==> src/rtl/dmem_arbiter.sv <==
// dmem_arbiter: shares the single-port data memory between the CPU pipeline
// (port C) and the host/debug loader (port H). Port C normally wins, but the
// host is never refused more than MAX_WAIT consecutive cycles. Read data
// returns from the SRAM one cycle after the access and is tagged to its owner.
module dmem_arbiter #(
    parameter int ADDR_W   = 7,
    parameter int DATA_W   = 32,
    parameter int MAX_WAIT = 4
) (
    input  logic              clk,
    input  logic              reset,

    input  logic              cpuReq,
    input  logic              cpuWe,
    input  logic [ADDR_W-1:0] cpuAdrx,
    input  logic [DATA_W-1:0] cpuWrData,
    output logic              cpuGnt,
    output logic              cpuRdValid,
    output logic [DATA_W-1:0] cpuRdData,

    input  logic              hostReq,
    input  logic              hostWe,
    input  logic [ADDR_W-1:0] hostAdrx,
    input  logic [DATA_W-1:0] hostWrData,
    output logic              hostGnt,
    output logic              hostRdValid,
    output logic [DATA_W-1:0] hostRdData,

    output logic              memEn,
    output logic              memWe,
    output logic [ADDR_W-1:0] memAdrx,
    output logic [DATA_W-1:0] memWrData,
    input  logic [DATA_W-1:0] memRdData
);

    localparam int WAIT_W = $clog2(MAX_WAIT + 1);
    localparam logic [WAIT_W-1:0] WAIT_LIMIT = WAIT_W'(MAX_WAIT);

    logic [WAIT_W-1:0] waitCnt_q;
    logic [WAIT_W-1:0] waitCnt_d;
    logic [1:0]        rdOwner_q;
    logic [1:0]        rdOwner_d;

    // Grant selection: a starved host beats the CPU, otherwise the CPU wins; nothing is granted in reset
    always_comb begin
        cpuGnt  = 1'b0;
        hostGnt = 1'b0;
        if (!reset) begin
            if (hostReq && (waitCnt_q == WAIT_LIMIT)) begin
                hostGnt = 1'b1;
            end else if (cpuReq) begin
                cpuGnt = 1'b1;
            end else if (hostReq) begin
                hostGnt = 1'b1;
            end
        end
    end

    // Steer the granted port onto the SRAM bus; an idle bus is driven to all zeros
    always_comb begin
        memEn     = cpuGnt | hostGnt;
        memWe     = 1'b0;
        memAdrx   = '0;
        memWrData = '0;
        if (cpuGnt) begin
            memWe     = cpuWe;
            memAdrx   = cpuAdrx;
            memWrData = cpuWrData;
        end else if (hostGnt) begin
            memWe     = hostWe;
            memAdrx   = hostAdrx;
            memWrData = hostWrData;
        end
    end

    // Next state: count consecutive host refusals (saturating) and remember who owns the returning read
    always_comb begin
        waitCnt_d = '0;
        if (hostReq && !hostGnt) begin
            waitCnt_d = (waitCnt_q == WAIT_LIMIT) ? WAIT_LIMIT : waitCnt_q + WAIT_W'(1);
        end
        rdOwner_d = {cpuGnt & ~cpuWe, hostGnt & ~hostWe};
    end

    // State registers with synchronous reset
    always_ff @(posedge clk) begin
        if (reset) begin
            waitCnt_q <= '0;
            rdOwner_q <= '0;
        end else begin
            waitCnt_q <= waitCnt_d;
            rdOwner_q <= rdOwner_d;
        end
    end

    // Read return; valid is masked while reset is high so a read issued just before reset is dropped
    assign cpuRdValid  = rdOwner_q[1] & ~reset;
    assign hostRdValid = rdOwner_q[0] & ~reset;
    assign cpuRdData   = memRdData;
    assign hostRdData  = memRdData;

endmodule
==> config.mk <==
export PLATFORM = ihp-sg13g2
export DESIGN_NAME = dmem_arbiter
export DESIGN_NICKNAME = d
export VERILOG_FILES = /design/src/rtl/dmem_arbiter.sv
export SDC_FILE = /design/constraint.sdc
export NUM_CORES = 1
export LEC_CHECK = 0
export BUFFER_PORTS_ARGS = -buffer_cell sg13g2_buf_2
export CAP_MARGIN = 20
export CORE_ASPECT_RATIO = 1.25
export CORE_MARGIN = 24
export CORE_UTILIZATION = 29
export CTS_CLUSTER_DIAMETER = 30
export DETAILED_ROUTE_END_ITERATION = 6
export PLACE_DENSITY = 0.8
export SYNTH_ARGS = -nofsm -noshare
export SYNTH_HDL_FRONTEND = slang
export SYNTH_SLANG_ARGS = --single-unit
==> constraint.sdc <==
create_clock -name clk -period 1.1 [get_ports clk]
set_input_delay 0.22 -clock clk [delete_from_list [all_inputs] [get_ports clk]]
set_output_delay 0.22 -clock clk [all_outputs]
set_load 0.005 [all_outputs]
==> impl_results.md, run 1 <==
* Clock root cell: buf_4
* Num ports at 225
* CP startpoint: waitCnt_q[1]
* Initial core utilization at ~31%
* Sinks on the clock net at 5
* Crit-path cells: nand2b_1, buf_1, o21ai_1, nand2_2, buf_8, buf_8, o21ai_1, buf_2
* Most common cell after layout, fill and taps aside: buf_2
* Final #Nets at 442
* First-pass GRT wire length at 10,800 um
* Critical path required time at 880 ps
* GRT Overall Usage at 5.86%
* Clk buf depth at 2
* Number of fill cells at roughly 400
* Critical Path End: memWrData[7]
* Critical path's top delay family: buffers and inverters
* Slowest stage delay, CP at 170 ps
* Endpoints failing hold at 0
* Worst-margin pin slew at 113 ps
* FF-to-FF setup slack at -190 ps
* DRT Pass-1 Iters at 4
* Die W at 121 um
* RSZ-0062 raised after global routing: yes
* Well Taps at 0
* Placed Area at 2780 um2
* DRT Wirelength at roughly 7700 um
* Routed vias/inst at 4.55
* DRC viols at 0
* Final non-filler cell total at 325
* Worst Skew at 1.79 ps
* Syn Area/Cell at approximately 8.7 um2
* Vias in the first global route at 1,595
* Worst skew pair latency at 160 ps
* Post-synth cell types at 17
* CTS Buf Count at 3
* Worst setup EP type: output port
* Antenna Nets Post-Route at 0
* Chip Height at between 100 and 150 um
* Global route total overflow at 0
* WS Path Type: register to output port
* Commonest cells after routing, fill and taps aside: buf_2 (135), inv_1 (42), o21ai_1 (41), nand2_1 (41), buf_1 (21)
* CTS tree: done
* Setup TNS Final at -7720 ps
* Initial drt markers at 89
* Seq/Total Area, Yosys at 12.7%
* Cell Pwr Density at approximately 240 nW/um2
* Final Cycle Share at 120%
* Row cnt at 23
* Via count of the routed design at 1,480
* Clock slew at reported path FFs at roughly 30 ps
* Final setup vio count at 42
* Worst path depth at 8
* GP Congestion at 0.587
* Reg2Reg Launch Point: waitCnt_q[1]
* Largest net degree at the start of global routing at 9
* Max-Cap Viols at 0
* Critical path peak fanout at 8
* Synthesized cell area at between 1500 and 2000 um2
* Hold Buf Count CTS at 0
* Share of layout cells above drive strength 1 at between 40% and 50%
* CP max-delay cell: dfrbpq_1
* Register-to-Register Path Depth at 15
* Die area at 16,800 um2
* Register bit total from synthesis at 5
* Lkg Pwr at between 0.2 and 0.25 uW
* Fmax at around 760 MHz
* Core ar. at 6300 um2
* CP startpoint kind: register
* H-Tree Depth at 1
* Hold Path Class: input port to register
* Worst reg2reg path endpoint: waitCnt_q[2]
* Setup ws final at -223 ps
* Antenna cells at 0
* Max-fanout violation count at 0
* DR WL/cell at 23.7 um
* Buf/Inv on CP at 4
* Slew Limit Fails at 0
* Failing checks: negative setup slack
* Post-Layout Inst Area at between 3000 and 4000 um2
* Slew margin rel. at between 90 and 100%
* Status: finished with violations
* Critical path arrival at around 1100 ps
* Synth warnings at 1
* Peak supply drop at 5.79 mV
* Synth-to-Final Area Change at 60.5%
* Post-layout min period at 1320 ps
* Cell count after synthesis at 221
* Port buffer count at around 130
* DP Cell Count at 301
* Initial antenna violation count at 0
* Post-DP HPWL at around 6800 um
-- state kept, by name, indices dropped and copies added (netlist names) --
| signal | flops |
|---|---|
| waitCnt_q | 3 |
| rdOwner_q | 2 |
-- final cells by class --
| type | count | area (um2) | share of cell area, % |
|---|---|---|---|
| multi-input cells | 102 | 871 | 28.2 |
| tie cells | 5 | 36.3 | 1.17 |
| clock inverters | 1 | 5.44 | 0.176 |
| flip-flops and latches | 5 | 247 | 7.99 |
| inverters | 41 | 223 | 7.22 |
| clock buffers | 3 | 43.5 | 1.41 |
| repair buffers | 168 | 1660 | 53.8 |
-- logic make-up (layout without fill, tap and decap cells) --
family | Yosys count | count (layout) | share of synthesized area (%)
xor+xnor | 1 | 1 | 0.754
simple gates | 58 | 58 | 23.4
buf+inv | 113 | 213 | 42.2
other cells | 1 | 5 | 0.377
flops | 5 | 5 | 12.7
compound gates | 43 | 43 | 20.5
-- metrics by stage --
stage | hold slack, ps | util, % | setup WS, ps | power [uW]
after floorplan | 273 | - | 124 | 410
after global placement | 331 | 44.2 | -24.8 | 553
after detailed placement | 342 | 44.2 | -56.1 | 559
after CTS | 176 | 48.1 | -173 | 725
after global routing | 184 | 49.0 | -314 | 776
final | 179 | 49.0 | -223 | 728
-- cell usage after synthesis (all sizes together) --
cell	n	area (um2)
nand2b	3	27.2
nand2	42	308
nor3	2	18.1
buf	72	590
dfrbpq	5	245
xnor2	1	14.5
nor2	4	29.0
inv	41	223
a21oi	2	23.6
o21ai	41	372
and3	1	12.7
tiehi	1	7.26
nor2b	6	54.4
-- worst reg2reg max path, delay by kind of cell (launching register included) --
kind,cells,stage delay (ps)
simple gates,3,230
flops,1,170
buf+inv,12,750
-- worst min path at each step --
stage / start / to / slack, ps / cells after the start
floorplan: cpuWe / rdOwner_q[1] / 270 / 1
global placement: waitCnt_q[2] / waitCnt_q[2] / 330 / 2
detailed placement: cpuWe / rdOwner_q[1] / 340 / 2
CTS: cpuWe / rdOwner_q[1] / 180 / 2
global route: hostWe / rdOwner_q[0] / 180 / 2
finish: cpuWe / rdOwner_q[1] / 180 / 2
-- where the power goes --
group / internal (uW) / switching (uW) / total (uW)
clock: 102 / 46.0 / 148
combinational: 195 / 133 / 328
sequential: 252 / 1.15 / 253
total: 548 / 180 / 728
-- layer usage --
metal	GRT usage [%]	wire length (um)	up-vias
Metal1	-	-	806
Metal5	0	0	-
Metal2	12.1	3330	628
Metal4	0.685	272	0
Metal3	10.8	4090	46
-- repair_timing --
action / in CTS / in global routing
setup endpoints to repair: 41 / 43
pin swaps: 9 / 6
setup buffers: 17 / 4
gates resized for setup: 12 / 5
(Power assumes the default switching activity.)
==> run 2: changes to the inputs <==
CORE_UTILIZATION = 30   (was 29)
CTS_BUF_LIST = sg13g2_buf_8   (was default)
HOLD_SLACK_MARGIN = 0.05   (was default)
PLACE_DENSITY = default   (was 0.8)
PLACE_DENSITY_LB_ADDON = 0.05   (was default)
==> run 2 against run 1 <==
Net effect:
- the flow still finishes with violations (negative setup slack)
- clock-buffer cell count stayed put
- sequential share of layout area is 0.16 points higher
- total power is 15% higher
- maximum frequency is 11% higher
- utilization is 0.33 points lower
- register-to-register slack better by 320 ps
- hold slack better by 45 ps
- clock skew is 1.1 ps lower
- critical path depth is 1 lower
- routed wire length is 2.1% higher
- critical endpoint is now memAdrx[2]
- largest power group unchanged
- highest routed layer unchanged
==> impl_results.md, run 2 (synthesis gave the netlist of run 1 again) <==
* Status: finished with violations
* Failing checks: negative setup slack
* Final non-filler cell total at 315
* Worst skew pair latency at 120 ps
* Slew margin rel. at about 95%
* Num ports at ~230
* Antenna Nets Post-Route at 0
* Clk buf depth at 2
* DP Cell Count at between 300 and 400
* Initial drt markers at between 70 and 80
* Max FFs per register at 3
* Crit-path cells: nand2b_1, o21ai_1, nand2_2, buf_8, buf_8, o21ai_1, buf_2
* Slew Limit Fails at 0
* Peak supply drop at 2.80 mV
* First-pass GRT wire length at 10,900 um
* Global route total overflow at 0
* CTS tree: done
* Post-DP HPWL at 7020 um
* Post-Layout Inst Area at 3030 um2
* Die W at approximately 120 um
* Clock slew at reported path FFs at 20 ps
* Initial core utilization at a little under a third
* Clock root cell: buf_8
* Final setup vio count at 39
* Core ar. at 6220 um2
* Critical path peak fanout at 7
* Commonest cells after routing, fill and taps aside: buf_2 (131), inv_1 (42), o21ai_1 (41), nand2_1 (41)
* Number of fill cells at 416
* Via count of the routed design at 1,432
* Most common cell after layout, fill and taps aside: buf_2
* Row cnt at 23
* Max-fanout violation count at 0
* CP startpoint kind: register
* CP startpoint: waitCnt_q[1]
* Critical path required time at 880 ps
* CP max-delay cell: dfrbpq_1
* Final #Nets at 432
* Port buffer count at 128
* Hold Path Class: input port to register
* RSZ-0062 raised after global routing: yes
* Endpoints failing hold at 0
* CTS Buf Count at 3
* Initial antenna violation count at 0
* Worst setup EP type: output port
* Setup ws final at -92.3 ps
* WS Path Type: register to output port
* Critical path's top delay family: buffers and inverters
* Placed Area at 2850 um2
* H-Tree Depth at 1
* Worst-margin pin slew at between 100 and 150 ps
* Largest net degree at the start of global routing at 9
* Overall power at 838 uW
* Reg2Reg Launch Point: waitCnt_q[1]
* Fmax at 839 MHz
* Biggest register: waitCnt_q
* Share of layout cells above drive strength 1 at 47.9%
* Worst Skew at ~0.68 ps
* Synth-to-Final Area Change at 57.3%
* Final core occ at between 40 and 50%
* DRT Wirelength at 7850 um
* Chip Height at 138 um
* Max-Cap Viols at 0
* Routed vias/inst at 4.55
* Well Taps at 0
* Buf/Inv on CP at 3
* Final Cycle Share at 108%
* DRT Pass-1 Iters at 4
* GP Congestion at between 0.6 and 0.7
* DR WL/cell at 24.9 um
* Vias in the first global route at 1,465
* Lkg Pwr at 0.220 uW
* Top Registers: waitCnt_q (3), rdOwner_q (2)
* Antenna cells at 0
* Post-layout min period at roughly 1200 ps
* Cell Pwr Density at 277 nW/um2
* Sinks on the clock net at 5
* Die area at 16,500 um2
* Critical path arrival at 970 ps
* Hold Path Origin: hostWe
* GRT Overall Usage at 6.14%
* DRC viols at 0
* Slowest stage delay, CP at 170 ps
==> run 2: final timing paths <==
kind,end,slack [ps],cells past startpoint
setup / recovery,memAdrx[2],-90,7
hold / removal,rdOwner_q[0],220,2
setup reg to reg,waitCnt_q[2],130,9
hold reg to reg,waitCnt_q[0],410,2
==> run 2: worst register-to-register path, stage by stage, from the launching register on <==
cell and delay, ps:
dfrbpq_1 170, nand2b_1 100, buf_1 70, buf_1 60
buf_1 60, buf_1 60, buf_1 60, buf_1 70
and3_1 110, nor3_2 90
==> run 2: routing by layer <==
metal,routed length (um),vias to the layer above,GRT usage (%)
Metal1,-,784,-
Metal2,3910,621,14.1
Metal3,3890,27,10.6
Metal4,55,0,0.279
Metal5,0,-,0
==> run 2: area by class of cell <==
class / count / area [um2] / share of cell area, %
repair buffers: 158 / 1580 / 52.1
multi-input cells: 102 / 867 / 28.6
clock inverters: 1 / 5.44 / 0.180
inverters: 41 / 223 / 7.37
tie cells: 5 / 36.3 / 1.20
flip-flops and latches: 5 / 247 / 8.15
clock buffers: 3 / 70.8 / 2.34
==> run 2: where the power goes <==
part | total (uW) | switching [uW] | internal (uW)
Combinational | 319 | 129 | 190
Sequential | 253 | 1.12 | 252
Clock | 266 | 63.2 | 202
==> run 2: metrics by stage <==
| step | setup WS (ps) | setup TNS, ps | hold WS [ps] |
|---|---|---|---|
| after floorplan | 124 | 0 | 273 |
| after global placement | -0.306 | -0.306 | 330 |
| after detailed placement | -4.55 | -15.9 | 332 |
| after CTS | -90.5 | -2740 | 223 |
| after global routing | -169 | -5670 | 228 |
| final | -92.3 | -2740 | 223 |
==> run 2: what timing repair did <==
| item | in CTS | in global routing |
|---|---|---|
| setup buffers | 11 | 2 |
| endpoints found under the setup margin | 39 | 42 |
| pin swaps | 4 | 3 |
| resized for setup | 4 | 2 |
| hold buffers | 0 | 0 |
==> run 3: changes to the inputs <==
SETUP_SLACK_MARGIN = 0.1   (was default)
==> run 3 against run 2 <==
Net effect:
- the run still ends with negative setup slack unresolved
- clock power about the same
- cell area increased by 0.72%
- utilization increased by 0.35 points
- via count increased by 1.4%
- combinational power about the same
- flip-flop and latch count unchanged
- maximum frequency increased by 0.59%
- largest cell class unchanged
==> impl_results.md, run 3 (synthesis gave the netlist of run 1 again) <==
* Fmax at roughly 840 MHz
* Chip Height at between 100 and 150 um
* Final #Nets at 436
* Slowest stage delay, CP at 170 ps
* Max FFs per register at 3
* Slew margin rel. at between 90% and 100%
* Worst-margin pin slew at 116 ps
* Well Taps at 0
* Peak supply drop at about 2.8 mV
* First-pass GRT wire length at 10,900 um
* WS Path Type: register to output port
* Post-DP HPWL at ~7000 um
* Initial antenna violation count at 0
* Critical path arrival at 970 ps
* Overall power at 835 uW
* Final Cycle Share at 108%
* Critical path required time at 880 ps
* Worst Skew at 0.566 ps
* Port buffer count at 128
* Routed vias/inst at 4.55
* Core ar. at 6220 um2
* Top Registers: waitCnt_q (3), rdOwner_q (2)
* Post-layout min period at between 1000 and 1500 ps
* Antenna cells at 0
* Endpoints failing hold at 0
* Clk buf depth at 2
* Die area at 16,500 um2
* Clock slew at reported path FFs at 20 ps
* Cell Pwr Density at 274 nW/um2
* Hold Path Class: input port to register
* CTS Buf Count at 3
* H-Tree Depth at 1
* Critical path's top delay family: buffers and inverters
* Commonest cells after routing, fill and taps aside: buf_2 (132), inv_1 (42), o21ai_1 (41), nand2_1 (41), buf_1 (17)
* GP Congestion at about 0.64
* DR WL/cell at 24.6 um
* Max-fanout violation count at 0
* DRT Wirelength at around 8000 um
* Final setup vio count at 40
* Clock root cell: buf_8
* Antenna Nets Post-Route at 0
* Buf/Inv on CP at 3
* CP max-delay cell: dfrbpq_1
* Max-Cap Viols at 0
* Num ports at 225
* Failing checks: negative setup slack
* Critical path peak fanout at 7
* Status: finished with violations
* Lkg Pwr at 0.218 uW
* Most common cell after layout, fill and taps aside: buf_2
* CP startpoint kind: register
* Initial drt markers at 88
* Share of layout cells above drive strength 1 at a little under half
* Slew Limit Fails at 0
* Die W at approximately 120 um
* DRC viols at 0
* GRT Overall Usage at 6.14%
* Synth-to-Final Area Change at 58.4%
* Vias in the first global route at roughly 1,500
* Largest net degree at the start of global routing at 9
* Sinks on the clock net at 5
* Worst setup EP type: output port
* Final core occ at 49.1%
* Hold Buf Count CTS at 0
* Via count of the routed design at 1,452
* Initial core utilization at a little under a third
* Setup TNS Final at -2810 ps
* CTS tree: done
* Worst skew pair latency at between 100 and 150 ps
* Crit-path cells: nand2b_1, o21ai_1, nand2_2, buf_8, buf_2, o21ai_1, buf_2
* DRT Pass-1 Iters at 4
* Setup ws final at -85.3 ps
* RSZ-0062 raised after global routing: yes
* Row cnt at 23
* Global route total overflow at 0
* Biggest register: waitCnt_q
-- run 3: through the flow --
stage	hold WS, ps	cell area [um2]	std cells	setup slack [ps]
2_1_floorplan	273	1950	225	124
3_3_place_gp	330	2850	303	-0.306
3_5_place_dp	332	2850	303	-4.55
4_1_cts	223	3030	318	-90.5
5_1_grt	228	3050	319	-172
6_report	224	3050	319	-85.3
-- run 3: worst register-to-register path: stages, from the launching register on --
cell      delay (ps)
dfrbpq_1         170
nand2b_1         100
buf_1             80
buf_1             60
buf_1             60
buf_1             60
buf_1             60
buf_1             60
buf_1             60
buf_1             60
buf_1             60
buf_2             70
and3_1           100
nor3_2            70
-- run 3: what timing repair did --
item,CTS,global route
setup buffers,11,1
setup endpoints to repair,42,43
pin swaps,4,3
gates resized for setup,4,2
-- run 3: area by class of cell --
| type | instances | area, um2 |
|---|---|---|
| clock buffer | 3 | 70.8 |
| clock inverter | 1 | 5.44 |
| fill | 415 | 3170 |
| inverter | 41 | 223 |
| multi-input combinational | 102 | 867 |
| sequential | 5 | 247 |
| tie | 5 | 36.3 |
| timing repair buffer | 162 | 1600 |
-- run 3: report_power, final --
group          switching [uW]  internal [uW]  total (uW)
Combinational             128            189         318
Sequential               1.16            252         253
Clock                    61.8            202         264
-- run 3: per-layer routing --
metal   GRT usage, %  wire length, um
Metal5             0                0
Metal4         0.279              117
Metal3          10.6             3890
Metal2          14.0             3830
-- run 3: path summary, 6_finish.rpt --
check	slack, ps	from	cells past startpoint	to
worst max register to register	-80	waitCnt_q[1]	13	waitCnt_q[2]
worst min register to register	410	waitCnt_q[0]	2	waitCnt_q[0]
worst min-delay path	220	hostWe	2	rdOwner_q[0]
worst max-delay path	-90	waitCnt_q[1]	7	memWrData[1]
